## src/rtl/skew_pkg.sv

```systemverilog
// Shared constants, FSM state type and counter sizing for the skew stream sequencer.
package skew_pkg;

  localparam int SKEW_DIM         = 4;
  localparam int SKEW_NUM_DIAG    = 2 * SKEW_DIM - 1;
  localparam int SKEW_FLUSH_BEATS = SKEW_DIM - 1;

  typedef enum logic [1:0] {
    ST_IDLE   = 2'd0,
    ST_STREAM = 2'd1,
    ST_FLUSH  = 2'd2,
    ST_DONE   = 2'd3
  } state_t;

  // Enough bits to hold every terminal count without wrapping.
  function automatic int beat_cnt_width(input int num_diag, input int flush_beats);
    int m;
    m = (num_diag > flush_beats) ? num_diag : flush_beats;
    return (m < 1) ? 1 : $clog2(m + 1);
  endfunction

endpackage

```

## src/rtl/skew_capture_bank.sv

```systemverilog
// Diagonal word store: parallel load on capture, indexed read by beat counter.
module skew_capture_bank
  import skew_pkg::*;
#(
  parameter int DATA_WIDTH = 32,
  parameter int NUM_DIAG   = SKEW_NUM_DIAG,
  parameter int IDX_WIDTH  = 3
) (
  input  logic                               clk,
  input  logic                               rst,
  input  logic                               load,
  input  logic [NUM_DIAG-1:0][DATA_WIDTH-1:0] din,
  input  logic [IDX_WIDTH-1:0]               idx,
  output logic [DATA_WIDTH-1:0]              rdata
);

  logic [NUM_DIAG-1:0][DATA_WIDTH-1:0] bank;

  always_ff @(posedge clk) begin
    if (rst) begin
      bank <= '0;
    end else if (load) begin
      bank <= din;
    end
  end

  always_comb begin
    rdata = '0;
    if (int'(idx) < NUM_DIAG) begin
      rdata = bank[idx];
    end
  end

endmodule

```

## src/rtl/skew_stream_sequencer.sv

```systemverilog
// Captures a tile of skewed diagonals and streams them, plus zero flush beats, to the array.
module skew_stream_sequencer
  import skew_pkg::*;
#(
  parameter int DATA_WIDTH  = 32,
  parameter int DIM_SIZE    = SKEW_DIM,
  parameter int NUM_DIAG    = 2 * DIM_SIZE - 1,
  parameter int FLUSH_BEATS = DIM_SIZE - 1
) (
  input  logic                  clk,
  input  logic                  rst,
  input  logic                  start,
  input  logic [DATA_WIDTH-1:0] diag0,
  input  logic [DATA_WIDTH-1:0] diag1,
  input  logic [DATA_WIDTH-1:0] diag2,
  input  logic [DATA_WIDTH-1:0] diag3,
  input  logic [DATA_WIDTH-1:0] diag4,
  input  logic [DATA_WIDTH-1:0] diag5,
  input  logic [DATA_WIDTH-1:0] diag6,
  input  logic                  a_ready,
  output logic                  a_valid,
  output logic [DATA_WIDTH-1:0] a_data,
  output logic                  busy,
  output logic                  done
);

  localparam int CW = beat_cnt_width(NUM_DIAG, FLUSH_BEATS);

  state_t                state, state_n;
  logic [CW-1:0]         beat_cnt, beat_cnt_n;
  logic                  load;
  logic [DATA_WIDTH-1:0] bank_word;

  skew_capture_bank #(
    .DATA_WIDTH(DATA_WIDTH),
    .NUM_DIAG  (NUM_DIAG),
    .IDX_WIDTH (CW)
  ) u_bank (
    .clk  (clk),
    .rst  (rst),
    .load (load),
    .din  ({diag6, diag5, diag4, diag3, diag2, diag1, diag0}),
    .idx  (beat_cnt),
    .rdata(bank_word)
  );

  always_ff @(posedge clk) begin
    if (rst) begin
      state    <= ST_IDLE;
      beat_cnt <= '0;
    end else begin
      state    <= state_n;
      beat_cnt <= beat_cnt_n;
    end
  end

  always_comb begin
    state_n    = state;
    beat_cnt_n = beat_cnt;
    load       = 1'b0;
    case (state)
      ST_IDLE, ST_DONE: begin
        if (start) begin
          load       = 1'b1;
          beat_cnt_n = '0;
          state_n    = ST_STREAM;
        end else begin
          state_n    = ST_IDLE;
        end
      end
      ST_STREAM: begin
        if (a_ready) begin
          if (beat_cnt == CW'(NUM_DIAG - 1)) begin
            beat_cnt_n = '0;
            state_n    = (FLUSH_BEATS == 0) ? ST_DONE : ST_FLUSH;
          end else begin
            beat_cnt_n = beat_cnt + CW'(1);
          end
        end
      end
      ST_FLUSH: begin
        if (a_ready) begin
          if (beat_cnt == CW'(FLUSH_BEATS - 1)) begin
            beat_cnt_n = '0;
            state_n    = ST_DONE;
          end else begin
            beat_cnt_n = beat_cnt + CW'(1);
          end
        end
      end
      default: state_n = ST_IDLE;
    endcase
  end

  always_comb begin
    a_valid = (state == ST_STREAM) || (state == ST_FLUSH);
    busy    = a_valid;
    done    = (state == ST_DONE);
    a_data  = (state == ST_STREAM) ? bank_word : '0;
  end

endmodule
```

## config.mk

```make
export PLATFORM = asap7
export DESIGN_NAME = skew_stream_sequencer
export DESIGN_NICKNAME = d
export VERILOG_FILES = /design/src/rtl/skew_pkg.sv /design/src/rtl/skew_capture_bank.sv /design/src/rtl/skew_stream_sequencer.sv
export SDC_FILE = /design/constraint.sdc
export NUM_CORES = 1
export LEC_CHECK = 0
export ABC_AREA = 1
export BUFFER_PORTS_ARGS = -buffer_cell BUFx2_ASAP7_75t_R
export CORE_MARGIN = 0.75
export CORE_UTILIZATION = 23
export CORNER = TC
export CTS_CLUSTER_DIAMETER = 5
export DETAILED_ROUTE_END_ITERATION = 6
export GPL_TIMING_DRIVEN = 0
export RECOVER_POWER = 50
export SETUP_SLACK_MARGIN = 40.0
export SLEW_MARGIN = 20
export SYNTH_ARGS = -nofsm -noshare
export SYNTH_HDL_FRONTEND = slang
export SYNTH_SLANG_ARGS = --single-unit
```

## constraint.sdc

```tcl
# times in ps, capacitances in fF
create_clock -name clk -period 750 [get_ports clk]
set_input_delay 225 -clock clk [delete_from_list [all_inputs] [get_ports clk]]
set_output_delay 225 -clock clk [all_outputs]
set_load 5 [all_outputs]
```

==> results of run 1 <==
==> per-layer routing <==
metal  wire length, µm  share of wire, %  vias to the layer above
M1                   -                 -                     4743
M2                2151                38                     6980
M3                2292                41                      790
M4                 573                10                      241
M5                 586                10                        0
M6                   0                 0                        0
M7                   0                 0                        -
==> area by class of cell <==
cell class / count / area [µm²] / share of cell area (%)
Timing Repair Buffer: 261 / 19.03 / 9.061
Sequential cell: 229 / 66.78 / 31.80
Tap cell: 248 / 7.232 / 3.444
Clock inverter: 14 / 2.858 / 1.361
Multi-Input combinational cell: 775 / 83.91 / 39.96
Inverter: 53 / 2.347 / 1.118
Buffer: 119 / 12.51 / 5.957
Clock buffer: 59 / 15.34 / 7.304
==> placed cells by master (no fill, tap or decap), types with 4 or more instances in the layout <==
| cell type | n |
|---|---|
| BUFx6f | 8 |
| AO21x1 | 112 |
| NOR2x1 | 8 |
| OAI21x1 | 133 |
| BUFx8 | 5 |
| DFFHQNx1 | 229 |
| OA211x2 | 19 |
| INVx1 | 51 |
| BUFx12f | 12 |
| BUFx4f | 14 |
| NAND2x1 | 28 |
| BUFx3 | 6 |
| OA21x2 | 161 |
| BUFx10 | 4 |
| BUFx5 | 13 |
| AOI21x1 | 307 |
| BUFx2 | 337 |
| BUFx16f | 36 |
==> worst paths after layout <==
path | from | to | slack (ps) | cells past startpoint
setup / recovery | beat_cnt[1]$_SDFFE_PP0P_ | a_data[29] | 118 | 8
hold / removal | u_bank.bank[84]$_SDFFE_PP0P_ | u_bank.bank[84]$_SDFFE_PP0P_ | 52 | 1
setup reg to reg | state[1]$_SDFFE_PP0P_ | u_bank.bank[71]$_SDFFE_PP0P_ | 429 | 7
hold reg to reg | u_bank.bank[84]$_SDFFE_PP0P_ | u_bank.bank[84]$_SDFFE_PP0P_ | 52 | 1
==> power groups by stage <==
stage,Combinational (mW),Clock [mW],Sequential [mW]
after floorplan,0.685,0,0.662
final,0.792,0.647,0.666
after global routing,0.831,0.669,0.673
after CTS,0.833,0.652,0.666
after detailed placement,0.832,0,0.676
after global placement,0.825,0,0.673
==> state kept, by name (all words and copies together) (netlist names) <==
register,flops
beat_cnt,3
u_bank.bank,224
state,2
==> critical path: cells and delay by family (launching register included) <==
family                 cells  cell delay (ps)
DFF                        1               66
buffers and inverters      4              150
AOI/OAI and AO/OA          4               87
==> Yosys cell counts, types with 3 or more instances <==
cell type	instances	area, µm²
BUFx12f	22	5.774
DFFHQNx1	229	66.78
INVx1	51	2.231
BUFx6f	10	1.458
NAND2x1	26	2.274
NOR2x1	8	0.6998
AO21x1	112	9.798
OAI21x1	133	15.51
XOR2x2	3	0.4811
OA21x2	161	16.43
OA211x2	19	2.216
BUFx3	9	0.7873
BUFx4f	6	0.6998
BUFx5	14	1.633
AOI21x1	307	35.81
BUFx2	56	4.082
==> logic make-up (layout without fill, tap and decap cells) <==
kind of cell | Yosys count | in the layout | share of synthesized area [%]
compound gates | 732 | 732 | 47.54
flops | 229 | 229 | 39.80
xor+xnor | 4 | 4 | 0.3910
simple gates | 39 | 39 | 2.146
buf+inv | 172 | 506 | 10.12
==> metrics by stage <==
stage	setup slack, ps	utilization [%]	instances	power [mW]	cell area (µm²)
4_1_cts	116.6	29.41	1758	2.152	212.2
6_report	117.6	29.10	1758	2.105	210.0
2_1_floorplan	292.2	-	1176	1.347	167.8
3_3_place_gp	218.9	26.89	1685	1.498	194.0
5_1_grt	97.29	29.10	1758	2.173	210.0
3_5_place_dp	219.1	26.89	1685	1.507	194.0
==> metrics.yaml, run 1 <==
run_status:
  outcome: "completed"
setup_path:
  crit_type: "reg2out"
  critPathArrivalTime_ps: 407
  crit_path_start_kind: "flip-flop"
  slowest_stage: "DFFHQNx1"
  crit_chain: "INVx1, BUFx2, BUFx2, AO21x1, AOI21x1, OAI21x1, AOI21x1, BUFx2"
  slowest_delay_ps: 66
  crit_required_ps: 525
  worstSetupEndpointType: "output port"
  critPathMostFrequentCell: "BUFx2"
  path_max_fanout: 10
clocking:
  cts_hold_buf: 0
  cts_resized: 0
  insertion_delay_ps: 92
  clock_tree.root_cell: "BUFx8"
  cts_buffer_depth: 3
  cts_setup_buffers: 0
  cts-buffers-inserted: 41
  cts_tree: "built"
  cts.sinks: 229
  htreeDepth: 2
  cts.clk_slew.worst_paths_ps: 12
timing:
  max_freq_mhz: 1581
  period_needed_ps: 632.4
  worst_pin_slew_ps: 92.64
  slew_headroom_pct: 71.05
  setup_viol: 0
  fin_crit_sh_pct: 84.32
  fin_tns_setup_ps: 0
  hold_viol_final: 0
  rsz0062_at_grt: "no"
  slew_violations: 0
  hold_ws_ps: 51.88
  skew_ps: 8.671
global_route:
  grt-ovfl-total: 0
  use_m3_pct: 13.72
  grt_pass1_wl_mm: 7.802
  grt_pass1_vias: 11820
  top_usage_layer: "M2"
  grt_max_degree: 13
  globalRoutem4Util_pct: 3.172
  grt_use_m2_pct: 18.46
  grt_usage_pct: 8.181
place:
  post-dp-hpwl_mm: 4.671
  gp_congestion: 0.5875
  portBuffers: 261
route:
  vias_per_cell: 7.255
  drc: 0
  num_vias: 12750
  drtIter0Drc: 234
  ant_nets: 0
  wl_per_cell_um: 3.188
  firstDrtPassIters: 4
  wl_mm: 5.604
die:
  row_count: 99
  pin_count: 263
  initial_core_util_pct: 23.25
  core_um2: 721.7
  die_height_um: 28.51
  die_w_um: 28.51
  dieArea_um2: 812.8
cells_and_area:
  n_antenna_cell: 0
  nNetsFinal: 1708
  drive_gt1_share_pct: 42.32
  area_delta_synth_final_pct: 25.16
  fill_cells: 3307
synth:
  syn_inst: 1176
  synthArstFlopShare_pct: 0
  syn-cell-area_um2: 167.8
  yosys_warnings: 1
  synth_flop_cell: "DFFHQNx1"
  ys_ff_latch: 229
  syn_nets: 1404
  yosys.cell_types.count: 23
  synth.avg_cell_area_um2: 0.1427
  yosysSeqAreaShare_pct: 39.80
power:
  power.leakage_nw: 185.1
  switching_share_pct: 36.19
  p_int_mw: 1.343
  vdd_drop_max_v: 0.003606
  pwr-share-clk_pct: 30.7
  combPwrFrac_pct: 37.6
  p_seq_share_pct: 31.6
  p_switching_uw: 761.7
  p_per_area_nw_per_um2: 10020
run:
  drv_cap: 0
worst_hold_path:
  hp-class: "reg2reg"
Power figures use the tool's default switching activity.
==> run 2: changes to the inputs <==
==> constraint.sdc (replaced) <==
# times in ps, capacitances in fF
create_clock -name clk -period 665 [get_ports clk]
set_input_delay 199.5 -clock clk [delete_from_list [all_inputs] [get_ports clk]]
set_output_delay 199.5 -clock clk [all_outputs]
set_load 5 [all_outputs]
==> run 2 against run 1 <==
  * Utilization is essentially flat
  * Sequential cell count is the same
  * Via count is essentially flat
  * Worst hold slack did not move
  * Largest power group unchanged
  * Global-route usage did not move
  * Highest routed layer unchanged
  * Clock power increased by 13%
  * Combinational power up 13%
==> metrics.yaml, run 2 (synthesis results as in run 1) <==
timing:
  max_freq_mhz: 1670
  worst_pin_slew_ps: 92.68  # was 92.64 ps
  slew_violations: 0  # unchanged
  slew_headroom_pct: 71.04  # was 71.05%
  fin_crit_sh_pct: 90.06
  period_needed_ps: 598.9
  hold_viol_final: 0  # unchanged
  setup_viol: 0  # unchanged
  rsz0062_at_grt: "no"  # unchanged
  fin_tns_setup_ps: 0  # unchanged
  skew_ps: 8.671  # about the same
global_route:
  grt_usage_pct: 8.181  # unchanged
  grt-ovfl-total: 0  # unchanged
  top_usage_layer: "M2"  # unchanged
  grt_pass1_vias: 11820  # unchanged
  grt_pass1_wl_mm: 7.802  # unchanged
  grt_use_m2_pct: 18.46  # unchanged
  use_m3_pct: 13.72  # unchanged
  grt_max_degree: 13  # unchanged
  globalRoutem4Util_pct: 3.172  # unchanged
die:
  pin_count: 263  # unchanged
  initial_core_util_pct: 23.25  # unchanged
  dieArea_um2: 812.8  # unchanged
  die_w_um: 28.51  # unchanged
  die_height_um: 28.51  # unchanged
  core_um2: 721.7  # unchanged
  row_count: 99  # unchanged
run:
  drv_cap: 0  # unchanged
worst_hold_path:
  min_path_cells: 1  # unchanged
  holdCritStartpoint: "u_bank.bank[84]$_SDFFE_PP0P_"  # unchanged
  hp-class: "reg2reg"  # unchanged
  holdPathEnd: "u_bank.bank[84]$_SDFFE_PP0P_"  # unchanged
route:
  drtIter0Drc: 233  # was 234
  wl_per_cell_um: 3.188  # unchanged
  ant_nets: 0  # unchanged
  firstDrtPassIters: 4  # unchanged
  drc: 0  # unchanged
  wl_mm: 5.604  # unchanged
  vias_per_cell: 7.251  # was 7.255
  num_vias: 12750  # about the same
cells_and_area:
  final_common_cell: "BUFx2"  # unchanged
  top_register: "u_bank.bank"  # unchanged
  layout.cells.most_common_list: "336 x BUFx2, 307 x AOI21x1, 229 x DFFHQNx1"  # was 337 x BUFx2, 307 x AOI21x1, 229 x DFFHQNx1
  fill_cells: 3306  # was 3307
  largest_reg_flops: 224  # unchanged
  nNetsFinal: 1708  # unchanged
  final_core_util_pct: 29.10  # about the same
  n_antenna_cell: 0  # unchanged
  drive_gt1_share_pct: 42.32  # unchanged
  area_delta_synth_final_pct: 25.16  # about the same
  top_regs: "u_bank.bank: 224 flops, beat_cnt: 3 flops, state: 2 flops"  # unchanged
  multi_input_area_um2: 83.91  # unchanged
  final-seq-area_um2: 66.78  # unchanged
clocking:
  htreeDepth: 2  # unchanged
  cts_tree: "built"  # unchanged
  insertion_delay_ps: 92  # about the same
  cts.clk_slew.worst_paths_ps: 11  # was 12 ps
  clock_tree.root_cell: "BUFx8"  # unchanged
  cts-buffers-inserted: 41  # unchanged
  cts_buffer_depth: 3  # unchanged
  cts_hold_buf: 0  # unchanged
  cts.sinks: 229  # unchanged
setup_path:
  critPathArrivalTime_ps: 399  # was 407 ps
  crit_type: "reg2out"  # unchanged
  crit_required_ps: 466  # was 525 ps
  ff2ff_setup_slack_ps: 344  # was 429 ps
  r2r-start: "state[1]$_SDFFE_PP0P_"  # unchanged
  path_max_fanout: 10  # unchanged
  worstSetupEndpointType: "output port"  # unchanged
  r2r-end: "u_bank.bank[71]$_SDFFE_PP0P_"  # unchanged
  worst-r2r-cell-count: 7  # unchanged
  crit_path_start_kind: "flip-flop"  # unchanged
power:
  vdd_drop_max_v: 0.004067  # was 0.003606 V
  p_per_area_nw_per_um2: 11300  # was 10020 nW/µm²
  total_power_mw: 2.374  # was 2.105 mW
  power.leakage_nw: 185.1  # about the same
place:
  portBuffers: 261  # unchanged
  gp_congestion: 0.5875  # unchanged
  post-dp-hpwl_mm: 4.671  # unchanged
run_status:
  outcome: "completed"  # unchanged
[run 2: repair_timing]
item,CTS,global route
endpoints found under the setup margin,0,3
setup buffers,0,0
resized for setup,0,1
hold endpoints to repair,0,0
[run 2: critical path: stages, from the launching register on]
cell and delay, ps:
DFFHQNx1 66, INVx1 32, BUFx2 44, BUFx3 38, AO21x1 28, AOI21x1 18
OAI21x1 20, AOI21x1 19, BUFx2 30
[run 2: power by group]
| part | internal [mW] | switching [mW] | leakage (nW) |
|---|---|---|---|
| Combinational | 0.379 | 0.514 | 108 |
| Clock | 0.490 | 0.239 | 25.7 |
| Sequential | 0.645 | 0.106 | 51.8 |
| Total | 1.51 | 0.859 | 185 |
[run 2: how the worst max path moves through the flow]
stage	startpoint	end	slack, ps	cells past startpoint
floorplan	beat_cnt[1]$_SDFFE_PP0P_	a_data[14]	233	7
detailed placement	beat_cnt[1]$_SDFFE_PP0P_	a_data[29]	160	8
global placement	beat_cnt[1]$_SDFFE_PP0P_	a_data[26]	159	8
finish	beat_cnt[1]$_SDFFE_PP0P_	a_data[29]	66	8
CTS	beat_cnt[1]$_SDFFE_PP0P_	a_data[30]	57	8
global route	beat_cnt[1]$_SDFFE_PP0P_	a_data[30]	46	8
[run 2: layout make-up]
| class | instances | area share, % |
|---|---|---|
| Clock inverter | 14 | 1.361 |
| Inverter | 53 | 1.118 |
| Clock buffer | 59 | 7.304 |
| Buffer | 119 | 5.964 |
| Timing Repair Buffer | 261 | 9.060 |
| Tap cell | 248 | 3.443 |
| Sequential cell | 229 | 31.80 |
| Multi-Input combinational cell | 775 | 39.95 |
[run 2: metal layers]
| metal | vias up | wire, µm |
|---|---|---|
| M5 | 0 | 585 |
| M2 | 6978 | 2151 |
| M4 | 237 | 574 |
| M6 | 0 | 0 |
| M7 | - | 0 |
| M3 | 790 | 2291 |
| M1 | 4743 | - |
[run 2: stage by stage]
stage / instance area (µm²) / std cells / setup slack [ps] / hold slack, ps
after floorplan: 167.8 / 1176 / 232.7 / 50.40
after global placement: 194.0 / 1685 / 159.4 / 51.53
after detailed placement: 194.0 / 1685 / 159.6 / 52.15
after CTS: 212.2 / 1758 / 57.07 / 52.28
after global routing: 210.0 / 1758 / 46.25 / 52.60
final: 210.0 / 1758 / 66.08 / 51.88
==> run 3: changes to the inputs <==
--- a/config.mk
+++ b/config.mk
@@ -7,13 +7,14 @@
 export LEC_CHECK = 0
 export ABC_AREA = 1
 export BUFFER_PORTS_ARGS = -buffer_cell BUFx2_ASAP7_75t_R
-export CORE_MARGIN = 0.75
+export CORE_MARGIN = 3
 export CORE_UTILIZATION = 23
 export CORNER = TC
 export CTS_CLUSTER_DIAMETER = 5
 export DETAILED_ROUTE_END_ITERATION = 6
 export GPL_TIMING_DRIVEN = 0
 export RECOVER_POWER = 50
+export REMOVE_ABC_BUFFERS = 1
 export SETUP_SLACK_MARGIN = 40.0
 export SLEW_MARGIN = 20
 export SYNTH_ARGS = -nofsm -noshare
==> run 3 against run 2 <==
  * The flow now finishes with violations (slew limit)
  * Worst hold slack about the same
  * Clock power grew 19%
  * First-iteration DRC count down 12%
  * Combinational power is 3.4% higher
  * Largest cell class unchanged
==> metrics.yaml, run 3 (synthesis results as in run 1) <==
global_route:
  grt_usage_pct: 5.230  # was 8.181%
  grt-ovfl-total: 0  # unchanged
  grt_pass1_wl_mm: 7.000  # was 7.802 mm
  grt_max_degree: 51  # was 13
  grt_pass1_vias: 11250  # was 11820
cells_and_area:
  final_common_cell: "AOI21x1"  # was BUFx2
  top_register: "u_bank.bank"  # unchanged
  top_regs: "u_bank.bank: 224 flops, beat_cnt: 3 flops, state: 2 flops"  # unchanged
  nNetsFinal: 1672  # was 1708
  drive_gt1_share_pct: 41.84  # was 42.32%
  n_antenna_cell: 0  # unchanged
  fill_cells: 3107  # was 3306
  area_delta_synth_final_pct: 28.22  # was 25.16%
  layout.cells.most_common_list: "307 x AOI21x1, 263 x BUFx2, 226 x DFFHQNx1"  # was 336 x BUFx2, 307 x AOI21x1, 229 x DFFHQNx1
  final_area_um2: 215.1  # was 210.0 µm²
  largest_reg_flops: 224  # unchanged
timing:
  slew_violations: 98  # was 0
  worst_pin_slew_ps: 396.2  # was 92.68 ps
  period_needed_ps: 613.6  # was 598.9 ps
  setup_viol: 0  # unchanged
  max_freq_mhz: 1630  # was 1670 MHz
  fin_crit_sh_pct: 92.26  # was 90.06%
  slew_headroom_pct: -23.80  # was 71.04%
  hold_viol_final: 0  # unchanged
  hold_ws_ps: 51.92  # was 51.88 ps
  fin_tns_setup_ps: 0  # unchanged
  rsz0062_at_grt: "no"  # unchanged
  skew_ps: 9.931  # was 8.671 ps
clocking:
  cts.clk_slew.worst_paths_ps: 10  # was 11 ps
  cts.sinks: 229  # unchanged
  cts_hold_buf: 0  # unchanged
  cts_tree: "built"  # unchanged
  clock_tree.root_cell: "BUFx8"  # unchanged
  cts-buffers-inserted: 47  # was 41
  insertion_delay_ps: 95  # was 92 ps
  cts_buffer_depth: 3  # unchanged
  htreeDepth: 2  # unchanged
die:
  core_um2: 720.3  # was 721.7 µm²
  pin_count: 263  # unchanged
  initial_core_util_pct: 23.30  # was 23.25%
  dieArea_um2: 1090  # was 812.8 µm²
  die_height_um: 33.01  # was 28.51 µm
  die_w_um: 33.01  # was 28.51 µm
  row_count: 99  # unchanged
setup_path:
  path_max_fanout: 32  # was 10
  crit_path_start_kind: "flip-flop"  # unchanged
  worstSetupEndpointType: "output port"  # unchanged
  crit_type: "reg2out"  # unchanged
  critPathArrivalTime_ps: 414  # was 399 ps
  crit_required_ps: 466  # about the same
route:
  vias_per_cell: 6.954  # was 7.251
  wl_per_cell_um: 2.848  # was 3.188 µm
  wl_mm: 4.927  # was 5.604 mm
  wl_m2_mm: 1.744  # was 2.151 mm
  m4_length_um: 744  # was 574 µm
  num_vias: 12030  # was 12750
  drc: 0  # unchanged
  drtIter0Drc: 204  # was 233
  ant_nets: 0  # unchanged
  route.m3.wl_mm: 2.010  # was 2.291 mm
  firstDrtPassIters: 4  # unchanged
run_status:
  failed_checks: "slew limit"
  outcome: "complete, but fails checks"  # was completed
power:
  p_per_area_nw_per_um2: 11810  # was 11300 nW/µm²
  power.leakage_nw: 203.0  # was 185.1 nW
  vdd_drop_max_v: 0.004154  # was 0.004067 V
run:
  drv_cap: 0  # unchanged
place:
  postPlaceCellArea_um2: 192.7  # was 194.0 µm²
  post-dp-hpwl_mm: 3.684  # was 4.671 mm
  gp_congestion: 0.5115  # was 0.5875
  portBuffers: 262  # was 261
worst_hold_path:
  hp-class: "reg2reg"  # unchanged
==> run 3: final timing paths <==
| check | start | slack (ps) | depth (start not counted) | end |
|---|---|---|---|---|
| setup reg to reg | state[0]$_SDFFE_PP0P_ | 92 | 9 | u_bank.bank[142]$_SDFFE_PP0P_ |
| hold / removal | u_bank.bank[86]$_SDFFE_PP0P_ | 52 | 1 | u_bank.bank[86]$_SDFFE_PP0P_ |
| hold reg to reg | u_bank.bank[86]$_SDFFE_PP0P_ | 52 | 1 | u_bank.bank[86]$_SDFFE_PP0P_ |
| setup / recovery | beat_cnt[0]$_SDFFE_PP0P_ | 51 | 8 | a_data[1] |
==> run 3: metrics by stage <==
| stage | setup slack, ps | utilization (%) | std cells | power [mW] |
|---|---|---|---|---|
| 5_1_grt | 40.41 | 29.87 | 1730 | 2.629 |
| 2_1_floorplan | -481.3 | - | 1057 | 1.335 |
| 3_3_place_gp | -966.0 | 24.92 | 1567 | 1.405 |
| 3_5_place_dp | 76.93 | 26.75 | 1614 | 1.661 |
| 6_report | 51.44 | 29.87 | 1730 | 2.540 |
| 4_1_cts | 41.16 | 29.82 | 1706 | 2.540 |
==> run 3: layout make-up <==
type,count,area [µm²],area share [%]
well taps,248,7.232,3.361
repair buffers,338,33.21,15.44
inverters,53,2.581,1.200
clock buffers,72,19.45,9.040
clock inverters,15,1.735,0.8065
multi-input cells,775,84.08,39.08
flip-flops and latches,229,66.85,31.07
==> run 3: timing repair <==
action	in CTS	in global routing
endpoints found under the hold margin	0	0
cloned	0	4
gates resized for setup	12	21
pin swaps	2	5
setup endpoints to repair	31	26
setup buffers	5	20
==> run 3: metal layers <==
layer	track usage (%)	up-vias
M7	0	-
M5	2.796	4
M1	-	4679
M6	0	0
M3	8.763	630
M2	10.63	6487
M4	3.871	230
==> run 3: report_power, final <==
part / total, mW / switching (mW) / internal (mW) / leakage (nW)
Sequential: 0.749 / 0.103 / 0.646 / 52.1
Clock: 0.867 / 0.249 / 0.618 / 31.7
Combinational: 0.924 / 0.485 / 0.439 / 119
Total: 2.54 / 0.837 / 1.70 / 203
==> run 3: worst max-delay path, stage by stage, from the launching register on <==
cell	delay (ps)
DFFHQNx3	77
BUFx16f	31
INVx8	13
BUFx24	26
NOR2x2	31
BUFx6f	29
AOI21x1	17
AOI21x1	12
BUFx2	29
